## config.mk

```make
export PLATFORM = ihp-sg13g2
export DESIGN_NAME = seq_multiply
export DESIGN_NICKNAME = d
export VERILOG_FILES = /design/src/rtl/seq_multiply.sv
export SDC_FILE = /design/constraint.sdc
export NUM_CORES = 1
export LEC_CHECK = 0
export ABC_AREA = 1
export BUFFER_PORTS_ARGS = -buffer_cell sg13g2_buf_2
export CORE_MARGIN = 20
export CORE_UTILIZATION = 58
export CTS_BUF_LIST = sg13g2_buf_4
export DETAILED_ROUTE_END_ITERATION = 8
export GPL_TIMING_DRIVEN = 0
export PLACE_DENSITY_LB_ADDON = 0.08
export SYNTH_ARGS = -nofsm -noshare
export SYNTH_HDL_FRONTEND = slang
export SYNTH_SLANG_ARGS = --single-unit
```

## constraint.sdc

```tcl
create_clock -name clk -period 1.3 [get_ports clk]
set_input_delay 0.13 -clock clk [delete_from_list [all_inputs] [get_ports clk]]
set_output_delay 0.13 -clock clk [all_outputs]
set_load 0.05 [all_outputs]
```

## src/rtl/seq_multiply.sv

```systemverilog
// Sequential unsigned shift-add multiplier: A/Q/M datapath, one partial-product bit per clock.
// Shares the start/busy/done handshake of the companion restoring divider.
module seq_multiply #(
  parameter int WIDTH = 8
) (
  input  logic                 clk,
  input  logic                 rst,
  input  logic                 start,
  input  logic [WIDTH-1:0]     multiplicand,
  input  logic [WIDTH-1:0]     multiplier,
  output logic                 busy,
  output logic                 done,
  output logic [2*WIDTH-1:0]   product
);

  localparam int CW = $clog2(WIDTH + 1);
  localparam logic [CW-1:0] LAST_COUNT = CW'(WIDTH - 1);

  typedef enum logic [1:0] {
    IDLE = 2'd0,
    RUN  = 2'd1,
    DONE = 2'd2
  } state_t;

  state_t               state_q, state_d;
  logic [WIDTH:0]       a_q, a_d;
  logic [WIDTH-1:0]     q_q, q_d;
  logic [WIDTH-1:0]     m_q, m_d;
  logic [CW-1:0]        count_q, count_d;
  logic [2*WIDTH-1:0]   product_q, product_d;
  logic                 busy_q, busy_d;
  logic                 done_q, done_d;

  logic [WIDTH:0]       sum_s;
  logic [WIDTH:0]       a_next_s;
  logic [WIDTH-1:0]     q_next_s;

  // Conditional add of M into A, keeping the carry in A[WIDTH].
  function automatic logic [WIDTH:0] partial_sum(input logic [WIDTH:0]   a,
                                                 input logic [WIDTH-1:0] m,
                                                 input logic             q0);
    logic [WIDTH:0] s;
    if (q0) begin
      s = a + {1'b0, m};
    end else begin
      s = a;
    end
    return s;
  endfunction

  // One iteration: {A,Q} <= {1'b0,sum,Q} >> 1.
  always_comb begin
    sum_s    = partial_sum(a_q, m_q, q_q[0]);
    a_next_s = {1'b0, sum_s[WIDTH:1]};
    q_next_s = {sum_s[0], q_q[WIDTH-1:1]};
  end

  // Next-state, datapath and registered-output decode.
  always_comb begin
    state_d   = state_q;
    a_d       = a_q;
    q_d       = q_q;
    m_d       = m_q;
    count_d   = count_q;
    product_d = product_q;

    case (state_q)
      IDLE: begin
        if (start) begin
          m_d     = multiplicand;
          q_d     = multiplier;
          a_d     = '0;
          count_d = '0;
          state_d = RUN;
        end else begin
          state_d = IDLE;
        end
      end
      RUN: begin
        a_d     = a_next_s;
        q_d     = q_next_s;
        count_d = count_q + CW'(1);
        if (count_q == LAST_COUNT) begin
          // Product is captured on the very edge that enters DONE.
          product_d = {a_next_s[WIDTH-1:0], q_next_s};
          state_d   = DONE;
        end else begin
          state_d   = RUN;
        end
      end
      DONE: begin
        state_d = IDLE;
      end
      default: begin
        state_d = IDLE;
      end
    endcase

    busy_d = (state_d != IDLE);
    done_d = (state_d == DONE);
  end

  // State, datapath and output registers with synchronous reset.
  always_ff @(posedge clk) begin
    if (rst) begin
      state_q   <= IDLE;
      a_q       <= '0;
      q_q       <= '0;
      m_q       <= '0;
      count_q   <= '0;
      product_q <= '0;
      busy_q    <= 1'b0;
      done_q    <= 1'b0;
    end else begin
      state_q   <= state_d;
      a_q       <= a_d;
      q_q       <= q_d;
      m_q       <= m_d;
      count_q   <= count_d;
      product_q <= product_d;
      busy_q    <= busy_d;
      done_q    <= done_d;
    end
  end

  assign busy    = busy_q;
  assign done    = done_q;
  assign product = product_q;

endmodule
```

## ihp-sg13g2_excerpts/config.mk

```make
# From ihp-sg13g2/config.mk (excerpt)
# A value set with ?= is a default, which the design's own settings replace.
export DONT_USE_CELLS += \
sg13g2_lgcp_1 \
sg13g2_sighold \
sg13g2_slgcp_1 \
sg13g2_dfrbp_2
export IO_PLACER_V ?= Metal2
export IO_PLACER_H ?= Metal3
export CORE_MARGIN ?= 17.5
export PLACE_DENSITY ?= 0.65
export MIN_ROUTING_LAYER    ?= Metal2
export MAX_ROUTING_LAYER    ?= Metal5
```

## ihp-sg13g2_excerpts/tech.lef

```lef
# From ihp-sg13g2/lef/sg13g2_tech.lef (excerpt)
LAYER Metal1
  TYPE ROUTING ;
  DIRECTION HORIZONTAL ;
  PITCH 0.42 ;
  WIDTH 0.16 ;
END Metal1
LAYER Metal2
  TYPE ROUTING ;
  DIRECTION VERTICAL ;
  PITCH 0.48 ;
  WIDTH 0.20 ;
END Metal2
LAYER Metal3
  TYPE ROUTING ;
  DIRECTION HORIZONTAL ;
  PITCH 0.42 ;
  WIDTH 0.20 ;
END Metal3
LAYER Metal4
  TYPE ROUTING ;
  DIRECTION VERTICAL ;
  PITCH 0.48 ;
  WIDTH 0.20 ;
END Metal4
LAYER Metal5
  TYPE ROUTING ;
  DIRECTION HORIZONTAL ;
  PITCH 0.42 ;
  WIDTH 0.20 ;
END Metal5
# From ihp-sg13g2/lef/sg13g2_stdcell.lef (excerpt)
SITE CoreSite
  CLASS CORE ;
  SIZE 0.48 BY 3.78 ;
END CoreSite
```

## ihp-sg13g2_excerpts/setRC.tcl

```tcl
# From ihp-sg13g2/setRC.tcl (excerpt)
# kohm/um and pF/um, for estimates until the routed wires are extracted.
set_layer_rc -layer Metal2 -resistance 2.53519E-03 -capacitance 1.69121E-04
set_layer_rc -layer Metal3 -resistance 1.54329E-03 -capacitance 1.82832E-04
set_layer_rc -layer Metal4 -resistance 6.31424E-04 -capacitance 1.66454E-04
set_layer_rc -layer Metal5 -resistance 6.84051E-04 -capacitance 8.57431E-05
set_wire_rc -signal -resistance 2.07259E-03 -capacitance 1.73072E-04
set_wire_rc -clock -resistance 2.48603E-03 -capacitance 1.44812E-04
```

## ihp-sg13g2_excerpts/cells.lib

```liberty
/* An excerpt, not the whole library; the values are those that the flow read. It holds, for a
   selection of cell families, the type with the most total area after synthesis (run 1). Some cells
   of the worst setup path after layout (run 1) are included. Delay tables are given for some arcs
   of that path. Everything else is left out. */
/* ihp-sg13g2/lib/sg13g2_stdcell_typ_1p20V_25C.lib */
library (sg13g2_stdcell_typ_1p20V_25C) {
  delay_model : table_lookup;
  capacitive_load_unit (1,pf);
  leakage_power_unit : "1pW";
  time_unit : "1ns";
  voltage_unit : "1V";
  nom_temperature : 25;
  nom_voltage : 1.2;
  operating_conditions (sg13g2_stdcell_typ_1p20V_25C) {
    process : 1;
    temperature : 25;
    voltage : 1.2;
  }
  lu_table_template (TIMING_DELAY_7x7ds1) {
    variable_1 : input_net_transition;
    variable_2 : total_output_net_capacitance;
  }
  cell (sg13g2_a21oi_1) {
    area : 9.072;
    cell_leakage_power : 114.477;
    pin (Y) {
      direction : "output";
      function : "!((A1*A2)+B1)";
      max_capacitance : 0.3;
    }
    pin (A1) {
      direction : "input";
      capacitance : 0.00301392;
      rise_capacitance : 0.00298592;
      fall_capacitance : 0.00304192;
    }
    pin (A2) {
      direction : "input";
      capacitance : 0.00304949;
      rise_capacitance : 0.00309582;
      fall_capacitance : 0.00300316;
    }
    pin (B1) {
      direction : "input";
      capacitance : 0.00287829;
      rise_capacitance : 0.0029488;
      fall_capacitance : 0.00280779;
    }
  }
  cell (sg13g2_dfrbpq_1) {
    area : 48.9888;
    cell_leakage_power : 510.516;
    pin (Q) {
      direction : "output";
      function : "IQ";
      max_capacitance : 0.3;
    }
    pin (CLK) {
      direction : "input";
      capacitance : 0.00276968;
      rise_capacitance : 0.00296935;
      fall_capacitance : 0.00253673;
    }
    pin (D) {
      direction : "input";
      capacitance : 0.00141962;
      rise_capacitance : 0.00140953;
      fall_capacitance : 0.00142972;
    }
    pin (RESET_B) {
      direction : "input";
      capacitance : 0.00508666;
      rise_capacitance : 0.00509659;
      fall_capacitance : 0.00507838;
    }
    ff (IQ,IQN) {
      clear : "RESET_B'";
      clocked_on : "CLK";
      next_state : "D";
    }
  }
  cell (sg13g2_dfrbpq_2) {
    area : 50.8032;
    pin (Q) {
      direction : "output";
      function : "IQ";
      max_capacitance : 0.6;
      timing () {
        related_pin : "CLK";
        timing_sense : non_unate;
        timing_type : rising_edge;
        cell_rise (TIMING_DELAY_7x7ds1) {
          index_1 ("0.0186, 0.0966, 0.174, 0.3294, 0.6408, 1.263, 2.5074");
          index_2 ("0.001, 0.0468, 0.078, 0.1296, 0.216, 0.36, 0.6");
          values ( \
            "0.167479, 0.239245, 0.282804, 0.354412, 0.474129, 0.673521, 1.006", \
            "0.205028, 0.276785, 0.320311, 0.392013, 0.511729, 0.711206, 1.04357", \
            "0.230715, 0.302456, 0.345941, 0.417511, 0.537241, 0.736556, 1.0695", \
            "0.269105, 0.340814, 0.384362, 0.455974, 0.575667, 0.774967, 1.10725", \
            "0.3243, 0.396061, 0.439583, 0.511148, 0.630938, 0.830225, 1.16242", \
            "0.400433, 0.47233, 0.515871, 0.587529, 0.707205, 0.906748, 1.23883", \
            "0.502744, 0.575123, 0.618683, 0.690349, 0.810033, 1.00941, 1.34157" \
          );
        }
      }
    }
    pin (CLK) {
      direction : "input";
      capacitance : 0.00277906;
      rise_capacitance : 0.00297907;
      fall_capacitance : 0.00254571;
    }
    pin (D) {
      direction : "input";
      capacitance : 0.00142328;
      rise_capacitance : 0.00141333;
      fall_capacitance : 0.00143324;
    }
    pin (RESET_B) {
      direction : "input";
      capacitance : 0.00513072;
      rise_capacitance : 0.00514108;
      fall_capacitance : 0.00512209;
    }
    ff (IQ,IQN) {
      clear : "RESET_B'";
      clocked_on : "CLK";
      next_state : "D";
    }
  }
  cell (sg13g2_inv_1) {
    area : 5.4432;
    cell_leakage_power : 63.0032;
    pin (Y) {
      direction : "output";
      function : "!(A)";
      max_capacitance : 0.3;
    }
    pin (A) {
      direction : "input";
      capacitance : 0.00286745;
      rise_capacitance : 0.0029192;
      fall_capacitance : 0.00281571;
    }
  }
  cell (sg13g2_nand2_1) {
    area : 7.2576;
    cell_leakage_power : 81.2456;
    pin (Y) {
      direction : "output";
      function : "!(A*B)";
      max_capacitance : 0.3;
    }
    pin (A) {
      direction : "input";
      capacitance : 0.00288593;
      rise_capacitance : 0.00292764;
      fall_capacitance : 0.00284422;
    }
    pin (B) {
      direction : "input";
      capacitance : 0.00297812;
      rise_capacitance : 0.00309603;
      fall_capacitance : 0.0028602;
    }
  }
  cell (sg13g2_nand3_1) {
    area : 9.072;
    pin (Y) {
      direction : "output";
      function : "!(A*B*C)";
      max_capacitance : 0.3;
      timing () {
        related_pin : "A";
        timing_sense : negative_unate;
        timing_type : combinational;
        cell_rise (TIMING_DELAY_7x7ds1) {
          index_1 ("0.0186, 0.0966, 0.174, 0.3294, 0.6408, 1.263, 2.5074");
          index_2 ("0.001, 0.0234, 0.039, 0.0648, 0.108, 0.18, 0.3");
          values ( \
            "0.0256186, 0.0893872, 0.132626, 0.204086, 0.323584, 0.523091, 0.854981", \
            "0.0492942, 0.132368, 0.176997, 0.248766, 0.368561, 0.568178, 0.900278", \
            "0.0610425, 0.166523, 0.216295, 0.290763, 0.410918, 0.610094, 0.942383", \
            "0.0764684, 0.219743, 0.282208, 0.3685, 0.496372, 0.6983, 1.03041", \
            "0.093772, 0.296743, 0.380926, 0.493789, 0.64748, 0.868578, 1.20932", \
            "0.109851, 0.394886, 0.516224, 0.669968, 0.874703, 1.14801, 1.53438", \
            "0.116703, 0.512206, 0.685813, 0.909425, 1.19502, 1.56868, 2.06045" \
          );
        }
      }
    }
    pin (A) {
      direction : "input";
      capacitance : 0.00287977;
      rise_capacitance : 0.00291574;
      fall_capacitance : 0.0028438;
    }
    pin (B) {
      direction : "input";
      capacitance : 0.00300949;
      rise_capacitance : 0.00311491;
      fall_capacitance : 0.00290407;
    }
    pin (C) {
      direction : "input";
      capacitance : 0.00297917;
      rise_capacitance : 0.00310025;
      fall_capacitance : 0.00285809;
    }
  }
  cell (sg13g2_o21ai_1) {
    area : 9.072;
    cell_leakage_power : 126.64;
    pin (Y) {
      direction : "output";
      function : "!((A1+A2)*B1)";
      max_capacitance : 0.3;
      timing () {
        related_pin : "A1";
        timing_sense : negative_unate;
        timing_type : combinational;
        cell_rise (TIMING_DELAY_7x7ds1) {
          index_1 ("0.0186, 0.0966, 0.174, 0.3294, 0.6408, 1.263, 2.5074");
          index_2 ("0.001, 0.0234, 0.039, 0.0648, 0.108, 0.18, 0.3");
          values ( \
            "0.0668415, 0.223627, 0.330984, 0.508018, 0.804765, 1.29807, 2.12143", \
            "0.0953483, 0.256032, 0.363672, 0.540956, 0.837477, 1.33134, 2.15476", \
            "0.113884, 0.283765, 0.391799, 0.569293, 0.86581, 1.36012, 2.18272", \
            "0.14018, 0.334521, 0.447091, 0.626565, 0.923634, 1.41808, 2.24234", \
            "0.177062, 0.419033, 0.545726, 0.737104, 1.04045, 1.5361, 2.35958", \
            "0.230108, 0.545586, 0.69841, 0.92049, 1.25197, 1.76604, 2.59242", \
            "0.311662, 0.729801, 0.929623, 1.20332, 1.59581, 2.17108, 3.04503" \
          );
        }
      }
    }
    pin (A1) {
      direction : "input";
      capacitance : 0.00337155;
      rise_capacitance : 0.00346418;
      fall_capacitance : 0.00327892;
    }
    pin (A2) {
      direction : "input";
      capacitance : 0.0033406;
      rise_capacitance : 0.00352754;
      fall_capacitance : 0.00315366;
    }
    pin (B1) {
      direction : "input";
      capacitance : 0.00320963;
      rise_capacitance : 0.00329962;
      fall_capacitance : 0.00311964;
    }
  }
}
```

== Word level (Yosys, flattened, before mapping) ==
Cells that the tools add are included.

* Word-level logic and storage cells: 30
* Register bits after elaboration: 49
* Output and inout port bits: 18
* Bits of input ports: 19

* $add $sub $neg: 2
* Multiplexer cells: 10
* Equality and inequality tests: 4
* Reductions and logical operators: 6

{| class="wikitable"
|+ Operators with widths
! operator !! count
|-
| $mux W9 || 2
|-
| $pmux W9 S2 || 1
|-
| $pmux W8 S2 || 1
|-
| $add A9 B8 Y9 || 1
|-
| $mux W8 || 1
|-
| $pmux W4 S2 || 1
|-
| $reduce_and A2 Y1 || 3
|-
| $add A4 B1 Y4 const B || 1
|-
| $eq A4 B3 Y1 const B || 1
|-
| $mux W4 || 1
|-
| $pmux W2 S2 || 1
|-
| $reduce_bool A2 Y1 || 2
|-
| $eq A2 B1 Y1 const B || 1
|-
| $eq A2 B2 Y1 const B || 1
|-
| $logic_not A2 Y1 || 1
|-
| $mux W2 || 1
|-
| $ne A2 B2 Y1 const B || 1
|-
| $mux W1 || 1
|}

== Logic depth before layout (Yosys ltp) ==
Gate-level depths: netlist (run 1).

* Depth after elaboration: 4
* Gate-level depth with buffers: 16
* Depth with buffers taken out: 16

== Least setup slack after synthesis (run 1) ==
No wires, ideal clock.

* Kind: register to register
* Start point: register a_q[0]
* End point: register product_q[13] (netlist: product[13])
* Required time: 1.174 ns
* Arrival: 1.087 ns
* Clock period less this slack: 1.213 ns
* Setup slack: 0.087 ns
* Setup time: 0.126 ns
* Path buffers: 0
* Cell stages (with the launch flop): 16
* Cell sequence: dfrbpq_1 -> nand2_2 -> o21ai_1 -> nand2_1 -> nand2_2 -> nand2_2 -> nand2_2 -> nand2_2 -> nand2_2 -> nand2_2 -> nand2_2 -> xnor2_1 -> nand2_1 -> o21ai_1 -> nand2b_1 -> a21oi_2

* Word-level cells in the longest chain between the ends: 2

{| class="wikitable"
|+ Ends and longest elaborated chain
! item !! line !! text
|-
| start, declared || 26 || <nowiki>logic [WIDTH:0] a_q, a_d;</nowiki>
|-
| start signal, assigned || 107 || <nowiki>a_q <= '0;</nowiki>
|-
| start signal, assigned || 116 || <nowiki>a_q <= a_d;</nowiki>
|-
| $add A9 B8 Y9 || 44 || <nowiki>s = a + {1'b0, m};</nowiki>
|-
| $mux W9 || 43 || <nowiki>if (q0) begin</nowiki>
|-
| end signal, assigned || 120 || <nowiki>product_q <= product_d;</nowiki>
|-
| end, declared || 30 || <nowiki>logic [2*WIDTH-1:0] product_q, product_d;</nowiki>
|}

No other way between the ends.
A chain may end at the register's enable or synchronous reset.

== Final worst setup path (run 1) ==
* Start point: register m_q[0]
* End point: register a_q[6]

* Word-level cells in the longest chain between the ends: 3

{| class="wikitable"
|+ Ends and longest elaborated chain
! item !! line !! text
|-
| start, declared || 28 || <nowiki>logic [WIDTH-1:0] m_q, m_d;</nowiki>
|-
| start signal, assigned || 118 || <nowiki>m_q <= m_d;</nowiki>
|-
| $add A9 B8 Y9 || 44 ||
|-
| $mux W9 || 43 ||
|-
| $pmux W9 S2 || 67 || <nowiki>case (state_q)</nowiki>
|}

No other way between the ends.

== Cells and area after synthesis (run 1), for the excerpt's cell types ==
{| class="wikitable"
|+ Instances and area
! library cell !! count !! area of all instances (µm²)
|-
| dfrbpq_1 || 47 || 2302.5
|-
| a21oi_1 || 37 || 335.7
|-
| nand2_1 || 39 || 283.0
|-
| o21ai_1 || 28 || 254.0
|-
| inv_1 || 29 || 157.9
|-
| nand3_1 || 10 || 90.7
|-
| other types (16) || 86 || 868.8
|-
| all cells || 276 || 4292.6
|}

== Worst setup path after layout (run 1), arc by arc ==
Extracted parasitics: loads include the wires, and delays are computed at the effective capacitance, not at the whole load.

* Kind: register to register
* Launch clock arrival: 0.2183 ns

{| class="wikitable"
|+ Arcs
! library cell !! pins !! transitions !! wire delay to the input (ns) !! slew at the input (ns) !! load (pF) !! arc delay (ns) !! output arrival (ns)
|-
| dfrbpq_2 || CLK -> Q || rise -> rise || 0.0000 || 0.0464 || 0.0140 || 0.2012 || 0.4195
|-
| nand2_2 || A -> Y || rise -> fall || 0.0001 || 0.0417 || 0.0135 || 0.0631 || 0.4826
|-
| o21ai_1 || A1 -> Y || fall -> rise || 0.0002 || 0.0538 || 0.0071 || 0.1227 || 0.6055
|-
| nand2_1 || A -> Y || rise -> fall || 0.0000 || 0.1040 || 0.0067 || 0.0834 || 0.6890
|-
| nand2_2 || A -> Y || fall -> rise || 0.0001 || 0.0620 || 0.0125 || 0.0508 || 0.7398
|-
| nand2_2 || A -> Y || rise -> fall || 0.0001 || 0.0434 || 0.0070 || 0.0485 || 0.7885
|-
| nand2_2 || A -> Y || fall -> rise || 0.0000 || 0.0445 || 0.0092 || 0.0398 || 0.8283
|-
| nand2_2 || A -> Y || rise -> fall || 0.0001 || 0.0386 || 0.0094 || 0.0525 || 0.8808
|-
| nand2_2 || A -> Y || fall -> rise || 0.0001 || 0.0514 || 0.0159 || 0.0530 || 0.9340
|-
| nand2_2 || A -> Y || rise -> fall || 0.0003 || 0.0524 || 0.0071 || 0.0514 || 0.9857
|-
| nand2_2 || A -> Y || fall -> rise || 0.0000 || 0.0448 || 0.0122 || 0.0449 || 1.0306
|-
| nand2_2 || A -> Y || rise -> fall || 0.0001 || 0.0436 || 0.0142 || 0.0654 || 1.0961
|-
| nand2_2 || A -> Y || fall -> rise || 0.0001 || 0.0635 || 0.0063 || 0.0404 || 1.1366
|-
| nand2_2 || A -> Y || rise -> fall || 0.0000 || 0.0408 || 0.0040 || 0.0407 || 1.1773
|-
| nand3_1 || A -> Y || fall -> rise || 0.0000 || 0.0285 || 0.0074 || 0.0476 || 1.2250
|-
| nand3_1 || A -> Y || rise -> fall || 0.0001 || 0.0660 || 0.0076 || 0.1017 || 1.3268
|-
| a21oi_1 || A2 -> Y || fall -> rise || 0.0001 || 0.1039 || 0.0024 || 0.0936 || 1.4204
|}

* Arrival: 1.4204 ns
* Required time: 1.3902 ns
* Setup slack: -0.0303 ns

==> results of run 1 <==
## flip-flops by register name, summed over array words and instances, names as in the netlist
signal,flops
a_q,8
m_q,8
state_q,2
q_q,8
product,16
busy,1
count_q,4
## cell type report
| type | count | area [µm²] |
|---|---|---|
| tie | 47 | 341 |
| inverter | 30 | 169 |
| buffer | 12 | 111 |
| sequential | 47 | 2310 |
| timing repair buffer | 56 | 474 |
| fill | 330 | 1820 |
| clock inverter | 1 | 5.44 |
| multi-input combinational | 186 | 1740 |
| clock buffer | 9 | 131 |
## repair_timing
action / 4_1_cts / 5_1_grt
gates cloned: 0 / 0
pin swaps: 3 / 4
gates resized for setup: 7 / 9
setup endpoints to repair: 16 / 10
setup buffers: 9 / 2
## metal layers
layer / routed length (µm) / GRT usage (%) / share of wire, %
Metal2: 4200 / 18.4 / 54
Metal5: 0 / 0 / 0
Metal4: 204 / 0 / 2.6
Metal3: 3420 / 11.1 / 44
## power groups by stage
stage | Sequential (mW) | Combinational (mW) | Clock, mW
4_1_cts | 2.04 | 0.230 | 0.576
2_1_floorplan | 2.06 | 0.157 | 0
3_5_place_dp | 2.07 | 0.226 | 0
3_3_place_gp | 2.06 | 0.211 | 0
6_report | 2.04 | 0.239 | 0.562
5_1_grt | 2.04 | 0.269 | 0.623
## critical path, cell delays in order, from the launching register on
cell and delay (ps):
sg13g2_dfrbpq_2 200, sg13g2_nand2_2 60, sg13g2_o21ai_1 120, sg13g2_nand2_1 80
sg13g2_nand2_2 50, sg13g2_nand2_2 50, sg13g2_nand2_2 40, sg13g2_nand2_2 50
sg13g2_nand2_2 50, sg13g2_nand2_2 50, sg13g2_nand2_2 40, sg13g2_nand2_2 70
sg13g2_nand2_2 40, sg13g2_nand2_2 40, sg13g2_nand3_1 50, sg13g2_nand3_1 100
sg13g2_a21oi_1 90
## cells by family (layout without fill, tap and decap cells)
kind of cell	after synthesis	in the layout
compound gates	76	76
simple gates	98	98
buf+inv	42	108
other cells	1	47
xor+xnor	12	12
flops	47	47
## worst paths after layout
check / endpoint / slack, ps
setup / recovery: a_q[6] / -30
hold / removal: product[8] / 30
setup reg to reg: a_q[6] / -30
hold reg to reg: product[7] / 290
## placed cells by master (no fill, tap or decap), drive strengths merged
cell type   n
a21oi      39
a221oi      2
a22oi       7
buf        77
dfrbpq     47
inv        31
nand2      50
nand2b     10
nand3      10
nor2       22
nor2b       5
nor3        1
o21ai      28
tiehi      47
xnor2       7
xor2        5
## stage by stage
stage	setup TNS [ps]	instances	power, mW	utilization, %	setup WS (ps)
CTS	0	389	2.85	73.9	1.05
detailed placement	-1650	370	2.29	70.9	-197
global placement	-31.9	357	2.27	69.6	-22.2
floorplan	0	322	2.22	-	86.6
global route	-617	388	2.94	74.3	-140
finish	-35.2	388	2.84	74.3	-30.3
==> metrics.log, run 1 <==
INFO  metric first_pass_grt_wire_length = 12.8 mm
INFO  metric synth-xor-area-share = 4.06%
INFO  metric clockRootBuffer = sg13g2_buf_4
INFO  metric cts_tree = done
INFO  metric simple_gate_share_of_the_synthesized_area = 18.9%
INFO  metric cts_max_level = 3
INFO  metric drtAntennaViolNets = 0
INFO  metric detailed_place.area = 5040 µm²
INFO  metric pwr_density_cell = 538 nW/µm²
INFO  metric synth.avg_cell_area = 15.6 µm²
INFO  metric globalRoute.totalOverflow = 0
INFO  metric largest_family_of_logic_cells_by_synthesized_area = simple AND/OR/NAND/NOR gates
INFO  metric synth_area = 4290 µm²
INFO  metric worst_skew_pair.late_latency = 220 ps
INFO  metric synth.mux.area_fraction = 0%
INFO  metric hp-class = primary input to flip-flop
INFO  metric final.setup.worst_slack = -30.3 ps
INFO  metric post_cts_hold_buffer_count = 0
INFO  metric yosys.cell_count.top_type = sg13g2_dfrbpq_1
INFO  metric crit_path_max_fanout = 3
INFO  metric max-cap-violations = 0
INFO  metric final-hold-violation-count = 0
INFO  metric antenna_cells = 0
INFO  metric final-max-slew-violation-count = 0
INFO  metric syn2layout_area_growth = 23.0%
INFO  metric critical_path_arrival = 1420 ps
INFO  metric gpl.final_weighted_congestion = 0.503
INFO  metric vias_per_cell = 5.10
INFO  metric synth_top_area_share = 53.6%
INFO  metric synth_area_leaders = sg13g2_dfrbpq_1 (54%), sg13g2_a21oi_1 (7.8%), sg13g2_nand2_1 (6.6%)
INFO  metric p_clk_share = 19.8%
INFO  metric initial_core_util = 60.4%
INFO  metric avgRoutedWirePerCell = 20.2 µm
INFO  metric numCtsBuffers = 9
INFO  metric synthFlopType = sg13g2_dfrbpq_1
INFO  metric post_synth_most_frequent_cells = sg13g2_dfrbpq_1 (47), sg13g2_nand2_1 (39), sg13g2_a21oi_1 (37), sg13g2_inv_1 (29), sg13g2_o21ai_1 (28)
INFO  metric worstSetupStartpointType = flip-flop
INFO  metric drtIter0Drc = 97
INFO  metric critical_path_class = flip-flop to flip-flop
INFO  metric die_w = 126 µm
INFO  metric power.sequential.fraction = 71.8%
INFO  metric drcViolationCount = 0
INFO  metric power_switching = 0.476 mW
INFO  metric synth_compound_gate_area_share = 16.9%
INFO  metric worst_pin_slew = 241 ps
INFO  metric hpwl = 6.25 mm
INFO  metric pwr-share-comb = 8.4%
INFO  metric p_int = 2.37 mW
INFO  metric final_count_of_negative_setup_slack_endpoints = 2
INFO  metric pin_count = 37
INFO  metric timing.reg2reg.worst_path_depth = 16
INFO  metric achievable-frequency = 752 MHz
INFO  metric postRouteWirelength = 7.83 mm
INFO  metric floorplan.die.height = 126 µm
INFO  metric grt_util_all_layers = 7.14%
INFO  metric final_min_period_over_clock_period = 102%
INFO  metric timing.hold.ws = 34.6 ps
INFO  metric hold_path_startpoint = rst
INFO  metric share_of_cells_above_drive_strength_1 = 20.4%
INFO  metric fin_skew = 5.32 ps
INFO  metric floorplan.core_area = 7110 µm²
INFO  metric rows = 22
INFO  metric r2r_start = m_q[0]
INFO  metric cp-end-kind = flip-flop
INFO  metric cp.required = 1390 ps
INFO  metric tap_cells = 0
INFO  metric yosys.cell_types.count = 22
INFO  metric final_design_area_no_fill = 5280 µm²
INFO  metric first_global_vias = 2156
INFO  metric drt_first_pass_iters = 4
INFO  metric grt_setup_unrepaired = true
INFO  metric yosys_warnings = 1
INFO  metric worstSetupStartpoint = m_q[0]
INFO  metric grt_max_degree = 9
INFO  metric tritoncts_num_sinks = 47
INFO  metric ys_seq_elements = 47
INFO  metric drv_fanout = 0
INFO  metric run_status = finished with violations
INFO  metric min_path_cells = 2
INFO  metric synthesis.instances = 276
INFO  metric power.static_leakage = 141 nW
INFO  metric power.switching_fraction = 16.7%
INFO  metric post_layout_nets = 408
INFO  metric synth-seq-area-share = 53.6%
INFO  metric period_needed = 1330 ps
INFO  metric worst_ir_drop_vdd = 6.39 mV
INFO  metric route.vias.total = 1979
INFO  metric cts_max_path_buffers = 2
INFO  metric failed_checks = setup timing
INFO  metric numPortBuffers = 35
INFO  metric yosysTopAreaCell = sg13g2_dfrbpq_1
INFO  metric worst_case_headroom_to_the_max_slew_limit = 90.4%
INFO  metric die_area = 15900 µm²
INFO  metric path_clk_slew = 50 ps
INFO  metric grt_antenna_before_repair = 0
(Power assumes the default switching activity.)
==> inputs of run 2 (changes only) <==
- BUFFER_PORTS_ARGS: -buffer_cell sg13g2_buf_2 -> not set
- CORE_UTILIZATION: 58 -> 60
- DONT_BUFFER_PORTS: not set -> 1
- HOLD_SLACK_MARGIN: not set -> 0.15
==> metrics.log, run 2 (synthesized netlist as in run 1, its figures left out) <==
INFO  metric gpl.final_weighted_congestion = 0.504 (+0.32%)
INFO  metric cts_max_level = 3 (unchanged)
INFO  metric use_metal2 = 21.0% (+2.6 points)
INFO  metric critical_path_arrival = 1440 ps (+20 ps)
INFO  metric tap_cells = 0 (unchanged)
INFO  metric drcViolationCount = 0 (unchanged)
INFO  metric initial_core_util = 64.4% (+4.0 points)
INFO  metric cts_max_path_buffers = 2 (unchanged)
INFO  metric worst_skew_pair.late_latency = 230 ps (about the same)
INFO  metric hp-class = flip-flop to flip-flop
INFO  metric gr-max-usage-layer = Metal2
INFO  metric drtAntennaViolNets = 0 (unchanged)
INFO  metric grt_setup_unrepaired = true
INFO  metric cp-end-kind = flip-flop
INFO  metric critical_path_class = flip-flop to flip-flop
INFO  metric numPortBuffers = 0 (-100%)
INFO  metric syn2layout_area_growth = 24.7%
INFO  metric fin_skew = 6.69 ps (+1.37 ps)
INFO  metric floorplan.die.height = 125 µm (-1.1%)
INFO  metric clockRootBuffer = sg13g2_buf_4
INFO  metric pwr_density_cell = 537 nW/µm² (-0.17%)
INFO  metric fillers = 277 (-16%)
INFO  metric route.vias.total = 2122 (+7.2%)
INFO  metric post_layout_nets = 400 (-2.0%)
INFO  metric dr_wl_metal3 = 3.67 mm (+7.2%)
INFO  metric final-max-slew-violation-count = 0 (unchanged)
INFO  metric crit_path_max_incr_delay = 190 ps (about the same)
INFO  metric die_w = 125 µm (-1.1%)
INFO  metric period_needed = 1330 ps (-4.66 ps)
INFO  metric power.static_leakage = 113 nW (-20%)
INFO  metric antenna_cells = 0 (unchanged)
INFO  metric share_of_cells_above_drive_strength_1 = 13.2% (-7.2 points)
INFO  metric crit_path_max_fanout = 2 (-1)
INFO  metric first_pass_grt_wire_length = 13.4 mm (+5.3%)
INFO  metric worst_case_headroom_to_the_max_slew_limit = 89.7% (-0.67 points)
INFO  metric worstPathBufferInverterCount = 4 (+4)
INFO  metric crit_chain = nand2_2 -> o21ai_1 -> nand2_1 -> nand2_2 -> buf_1 -> buf_1 -> buf_1 -> buf_1 -> xnor2_1 -> nand2_1 -> o21ai_1 -> nand2b_1 -> a21oi_2
INFO  metric first_global_vias = 2050 (-4.9%)
INFO  metric placement.setup.worst_slack = -421 ps (-224 ps)
INFO  metric grt_max_degree = 9 (unchanged)
INFO  metric grt_util_all_layers = 7.90% (+0.75 points)
INFO  metric rows = 21 (-4.5%)
INFO  metric max-cap-violations = 0 (unchanged)
INFO  metric final.setup.worst_slack = -25.6 ps (+4.66 ps)
INFO  metric final-hold-violation-count = 0 (unchanged)
INFO  metric use_metal3 = 11.7% (+0.55 points)
INFO  metric final_count_of_negative_setup_slack_endpoints = 2 (unchanged)
INFO  metric run_status = finished with violations
INFO  metric worstSetupStartpointType = flip-flop
INFO  metric crit_slowest_cell = sg13g2_dfrbpq_2
INFO  metric floorplan.core_area = 6670 µm² (-6.2%)
INFO  metric timing.hold.ws = 298 ps (+264 ps)
INFO  metric wl_metal4 = 373 µm (+83%)
INFO  metric worst_ir_drop_vdd = 3.19 mV (-50%)
INFO  metric achievable-frequency = 754 MHz (+0.35%)
INFO  metric final_common_cell = sg13g2_tiehi
INFO  metric cts_tree = done
INFO  metric drv_fanout = 0 (unchanged)
INFO  metric avgRoutedWirePerCell = 22.9 µm (+14%)
INFO  metric path_clk_slew = 50 ps (about the same)
INFO  metric final_sum_of_negative_setup_slack = -40.5 ps (-5.25 ps)
INFO  metric failed_checks = setup timing
INFO  metric hpwl = 6.27 mm (+0.36%)
INFO  metric critical_path.top_delay_family = simple AND/OR/NAND/NOR gates
INFO  metric postRouteWirelength = 8.72 mm (+11%)
INFO  metric drtIter0Drc = 105 (+8.2%)
INFO  metric largest_reg_flops = 16 (unchanged)
INFO  metric cp.required = 1410 ps (+20 ps)
INFO  metric tritoncts_num_sinks = 47 (unchanged)
INFO  metric vias_per_cell = 5.58 (+9.5%)
INFO  metric worst_pin_slew = 258 ps (+16.8 ps)
INFO  metric mostFrequentLayoutCells = sg13g2_tiehi (47), sg13g2_dfrbpq_1 (41), sg13g2_nand2_1 (37)
INFO  metric numCtsBuffers = 9 (unchanged)
INFO  metric globalRoute.totalOverflow = 0 (unchanged)
INFO  metric global_route.usage.metal4 = 0.151% (+0.15 points)
INFO  metric final_min_period_over_clock_period = 102% (-0.36 points)
INFO  metric die_area = 15500 µm² (-2.3%)
INFO  metric crit_top_cell = sg13g2_buf_1
INFO  metric grt_antenna_before_repair = 0 (unchanged)
INFO  metric drt_first_pass_iters = 4 (unchanged)
INFO  metric pin_count = 37 (unchanged)
INFO  metric metal2_length = 4.67 mm (+11%)
==> run 2: changes by cell type in the layout (fill, tap and decap cells not counted), sizes merged <==
cell	change
buf	-26
dlygate4sd3	+18
==> run 2: per-stage QoR <==
stage	power (mW)	cells	area (µm²)	util [%]
6_report	2.88	380	5350	80.3
5_1_grt	2.96	380	5350	80.3
4_1_cts	2.87	370	5220	78.3
3_5_place_dp	2.27	335	4720	70.8
3_3_place_gp	2.26	322	4630	69.4
2_1_floorplan	2.22	322	4630	-
==> run 2: worst register-to-register path, stage delays in order (launching register included) <==
cell and delay (ps):
sg13g2_dfrbpq_2 190, sg13g2_nand2_2 60, sg13g2_o21ai_1 130, sg13g2_nand2_1 90, sg13g2_nand2_2 50, sg13g2_buf_1 80, sg13g2_buf_1 80, sg13g2_buf_1 70
sg13g2_buf_1 80, sg13g2_xnor2_1 90, sg13g2_nand2_1 70, sg13g2_o21ai_1 60, sg13g2_nand2b_1 110, sg13g2_a21oi_2 60
==> run 2: layout make-up <==
type,instances,area (µm²),area share [%]
Clock buffer,9,131,2.44
Inverter,30,172,3.22
Buffer,12,114,2.13
Sequential cell,47,2310,43.2
Multi-Input combinational cell,186,1740,32.5
Timing Repair Buffer,48,535,10.0
Clock inverter,1,5.44,0.102
Tie cell,47,341,6.37
==> run 2: routing by layer <==
layer	vias to the layer above	part of all wire, %
Metal1	1097	-
Metal2	956	54
Metal3	66	42
Metal4	3	4.3
Metal5	-	0.092
==> run 2: path summary, 6_finish.rpt <==
kind	start	end	slack (ps)	cells after the start
min	state_q[0]	state_q[0]	300	1
min reg2reg	state_q[0]	state_q[0]	300	1
max reg2reg	m_q[0]	a_q[2]	-30	13
max	m_q[0]	a_q[2]	-30	13
==> run 2: what timing repair did <==
item                                   in CTS  in global routing
pin swaps                                   5                  7
hold buffers                               18                  0
setup endpoints to repair                  32                 28
endpoints found under the hold margin      18                  0
resized for setup                          10                 16
gates cloned                                0                  0
setup buffers                               7                 10
==> run 2: where the power goes <==
part	switching (mW)	internal, mW	total, mW
Clock	0.306	0.257	0.563
Sequential	0.0307	2.02	2.05
Combinational	0.151	0.116	0.267
Total	0.488	2.39	2.88
==> inputs of run 3 (changes only) <==
- CAP_MARGIN: not set -> 20
- CORE_ASPECT_RATIO: not set -> 0.9
- GPL_ROUTABILITY_DRIVEN: not set -> 0
==> metrics.log, run 3 (synthesized netlist as in run 1, its figures left out) <==
INFO  metric crit_chain = nand2_2 -> o21ai_1 -> buf_2 -> nand2_2 -> nand2_2 -> nand2_2 -> nand2_2 -> nand2_2 -> nand2_2 -> nand2_2 -> nand2_2 -> nand2_2 -> buf_1 -> nand3_1 -> nand3_1 -> a21oi_1
INFO  metric cp.required = 1400 ps (about the same)
INFO  metric route.vias.total = 2036 (-4.1%)
INFO  metric critical_path_class = flip-flop to flip-flop
INFO  metric clockRootBuffer = sg13g2_buf_4
INFO  metric pin_count = 37 (unchanged)
INFO  metric vias_per_cell = 5.39 (-3.5%)
INFO  metric tap_cells = 0 (unchanged)
INFO  metric grt_max_degree = 9 (unchanged)
INFO  metric drtAntennaViolNets = 0 (unchanged)
INFO  metric grt_setup_unrepaired = true
INFO  metric numPortBuffers = 0 (unchanged)
INFO  metric antenna_cells = 0 (unchanged)
INFO  metric period_needed = 1340 ps (+18.4 ps)
INFO  metric fin_cells = 378 (-0.53%)
INFO  metric initial_core_util = 63.9% (-0.44 points)
INFO  metric failed_checks = setup timing
INFO  metric final-hold-violation-count = 0 (unchanged)
INFO  metric avgRoutedWirePerCell = 22.0 µm (-3.9%)
INFO  metric first_pass_grt_wire_length = 13.3 mm (-1.1%)
INFO  metric worst_pin_slew = 261 ps (+2.97 ps)
INFO  metric fillers = 269 (-2.9%)
INFO  metric worstPathBufferInverterCount = 2 (-2)
INFO  metric drv_fanout = 0 (unchanged)
INFO  metric post_placement_cell_count = 335 (unchanged)
INFO  metric crit_path_max_fanout = 3 (+1)
INFO  metric power.static_leakage = 119 nW (+5.3%)
INFO  metric grt_util_all_layers = 7.79% (-0.10 points)
INFO  metric critical_path_arrival = 1440 ps (about the same)
INFO  metric rows = 20 (-4.8%)
INFO  metric cp-end-kind = flip-flop
INFO  metric largest_reg_flops = 16 (unchanged)
INFO  metric path_clk_slew = 50 ps (about the same)
INFO  metric max-cap-violations = 0 (unchanged)
INFO  metric hpwl = 6.18 mm (-1.4%)
INFO  metric final.setup.worst_slack = -44.1 ps (-18.4 ps)
INFO  metric cts_max_level = 3 (unchanged)
INFO  metric drtIter0Drc = 72 (-31%)
INFO  metric floorplan.core_area = 6710 µm² (+0.68%)
INFO  metric internal_reg_to_reg_setup_slack = -40 ps (-20 ps)
INFO  metric crit_slowest_cell = sg13g2_dfrbpq_2
INFO  metric share_of_cells_above_drive_strength_1 = 12.4% (-0.72 points)
INFO  metric run_status = finished with violations
INFO  metric final_count_of_negative_setup_slack_endpoints = 6 (+4)
INFO  metric pwr_density_cell = 539 nW/µm² (+0.26%)
INFO  metric worstSetupStartpointType = flip-flop
INFO  metric worst_skew_pair.late_latency = 230 ps (about the same)
INFO  metric grt_antenna_before_repair = 0 (unchanged)
INFO  metric final_min_period_over_clock_period = 103% (+1.4 points)
INFO  metric post_route_core_utilization = 79.3% (-0.97 points)
INFO  metric die_area = 15500 µm² (about the same)
INFO  metric placement.setup.worst_slack = -368 ps (+53.0 ps)
INFO  metric floorplan.die.height = 120 µm (-3.5%)
INFO  metric tritoncts_num_sinks = 47 (unchanged)
INFO  metric cts_max_path_buffers = 2 (unchanged)
INFO  metric critical_path.top_delay_family = simple AND/OR/NAND/NOR gates
INFO  metric worst_ir_drop_vdd = 3.12 mV (-2.2%)
INFO  metric first_global_vias = 2119 (+3.4%)
INFO  metric numCtsBuffers = 9 (unchanged)
INFO  metric post_layout_nets = 398 (-0.50%)
INFO  metric final_common_cell = sg13g2_tiehi
INFO  metric postRouteWirelength = 8.33 mm (-4.4%)
INFO  metric drt_first_pass_iters = 4 (unchanged)
INFO  metric globalRoute.totalOverflow = 0 (unchanged)
INFO  metric die_w = 129 µm (+3.7%)
INFO  metric crit_top_cell = sg13g2_nand2_2
INFO  metric final-max-slew-violation-count = 0 (unchanged)
INFO  metric fin_skew = 8.40 ps (+1.72 ps)
INFO  metric achievable-frequency = 744 MHz (-1.4%)
INFO  metric hp-class = flip-flop to flip-flop
INFO  metric syn2layout_area_growth = 24.0%
INFO  metric cts_tree = done
INFO  metric worst_case_headroom_to_the_max_slew_limit = 89.6% (-0.12 points)
INFO  metric mostFrequentLayoutCells = sg13g2_tiehi (47), sg13g2_dfrbpq_1 (42), sg13g2_nand2_1 (35), sg13g2_a21oi_1 (35), sg13g2_buf_1 (34)
INFO  metric crit_path_max_incr_delay = 200 ps (about the same)
INFO  metric drcViolationCount = 0 (unchanged)
[run 3: path summary, 6_finish.rpt]
path,start,end,cells after the start
setup / recovery,a_q[0],a_q[7],16
hold / removal,state_q[0],state_q[0],1
setup reg to reg,a_q[0],a_q[7],16
hold reg to reg,state_q[0],state_q[0],1
[run 3: where the power goes]
group	internal, mW	switching [mW]
combinational	0.113	0.147
clock	0.257	0.307
sequential	2.02	0.0302
total	2.39	0.484
[run 3: area by class of cell]
class	count	area, µm²	area share [%]
buffer	12	111	2.08
inverter	30	167	3.13
clock inverter	1	5.44	0.102
clock buffer	9	131	2.45
sequential	47	2310	43.4
tie	47	341	6.41
multi-input combinational	186	1740	32.7
timing repair buffer	46	515	9.68
[run 3: layer usage]
metal	wire (µm)	part of all wire, %	track usage, %	vias to the layer above
Metal4	195	2.3	0	2
Metal5	34	0.41	0	-
Metal2	4480	54	19.1	903
Metal3	3620	43	12.7	37
Metal1	-	-	-	1094
[run 3: what timing repair did]
action | 4_1_cts | 5_1_grt
endpoints found under the hold margin | 18 | 0
endpoints found under the setup margin | 33 | 30
pin swaps | 6 | 6
resized for setup | 8 | 13
setup buffers | 15 | 4
hold buffers | 18 | 0
gates cloned | 0 | 0
[run 3: metrics by stage]
step	cell area [µm²]	total power, mW	hold WS (ps)	setup TNS (ps)
5_1_grt	5330	2.96	316	-1030
3_5_place_dp	4720	2.27	278	-4680
3_3_place_gp	4630	2.26	278	-1090
4_1_cts	5270	2.86	300	-2.19
6_report	5330	2.87	304	-184
2_1_floorplan	4630	2.22	263	0
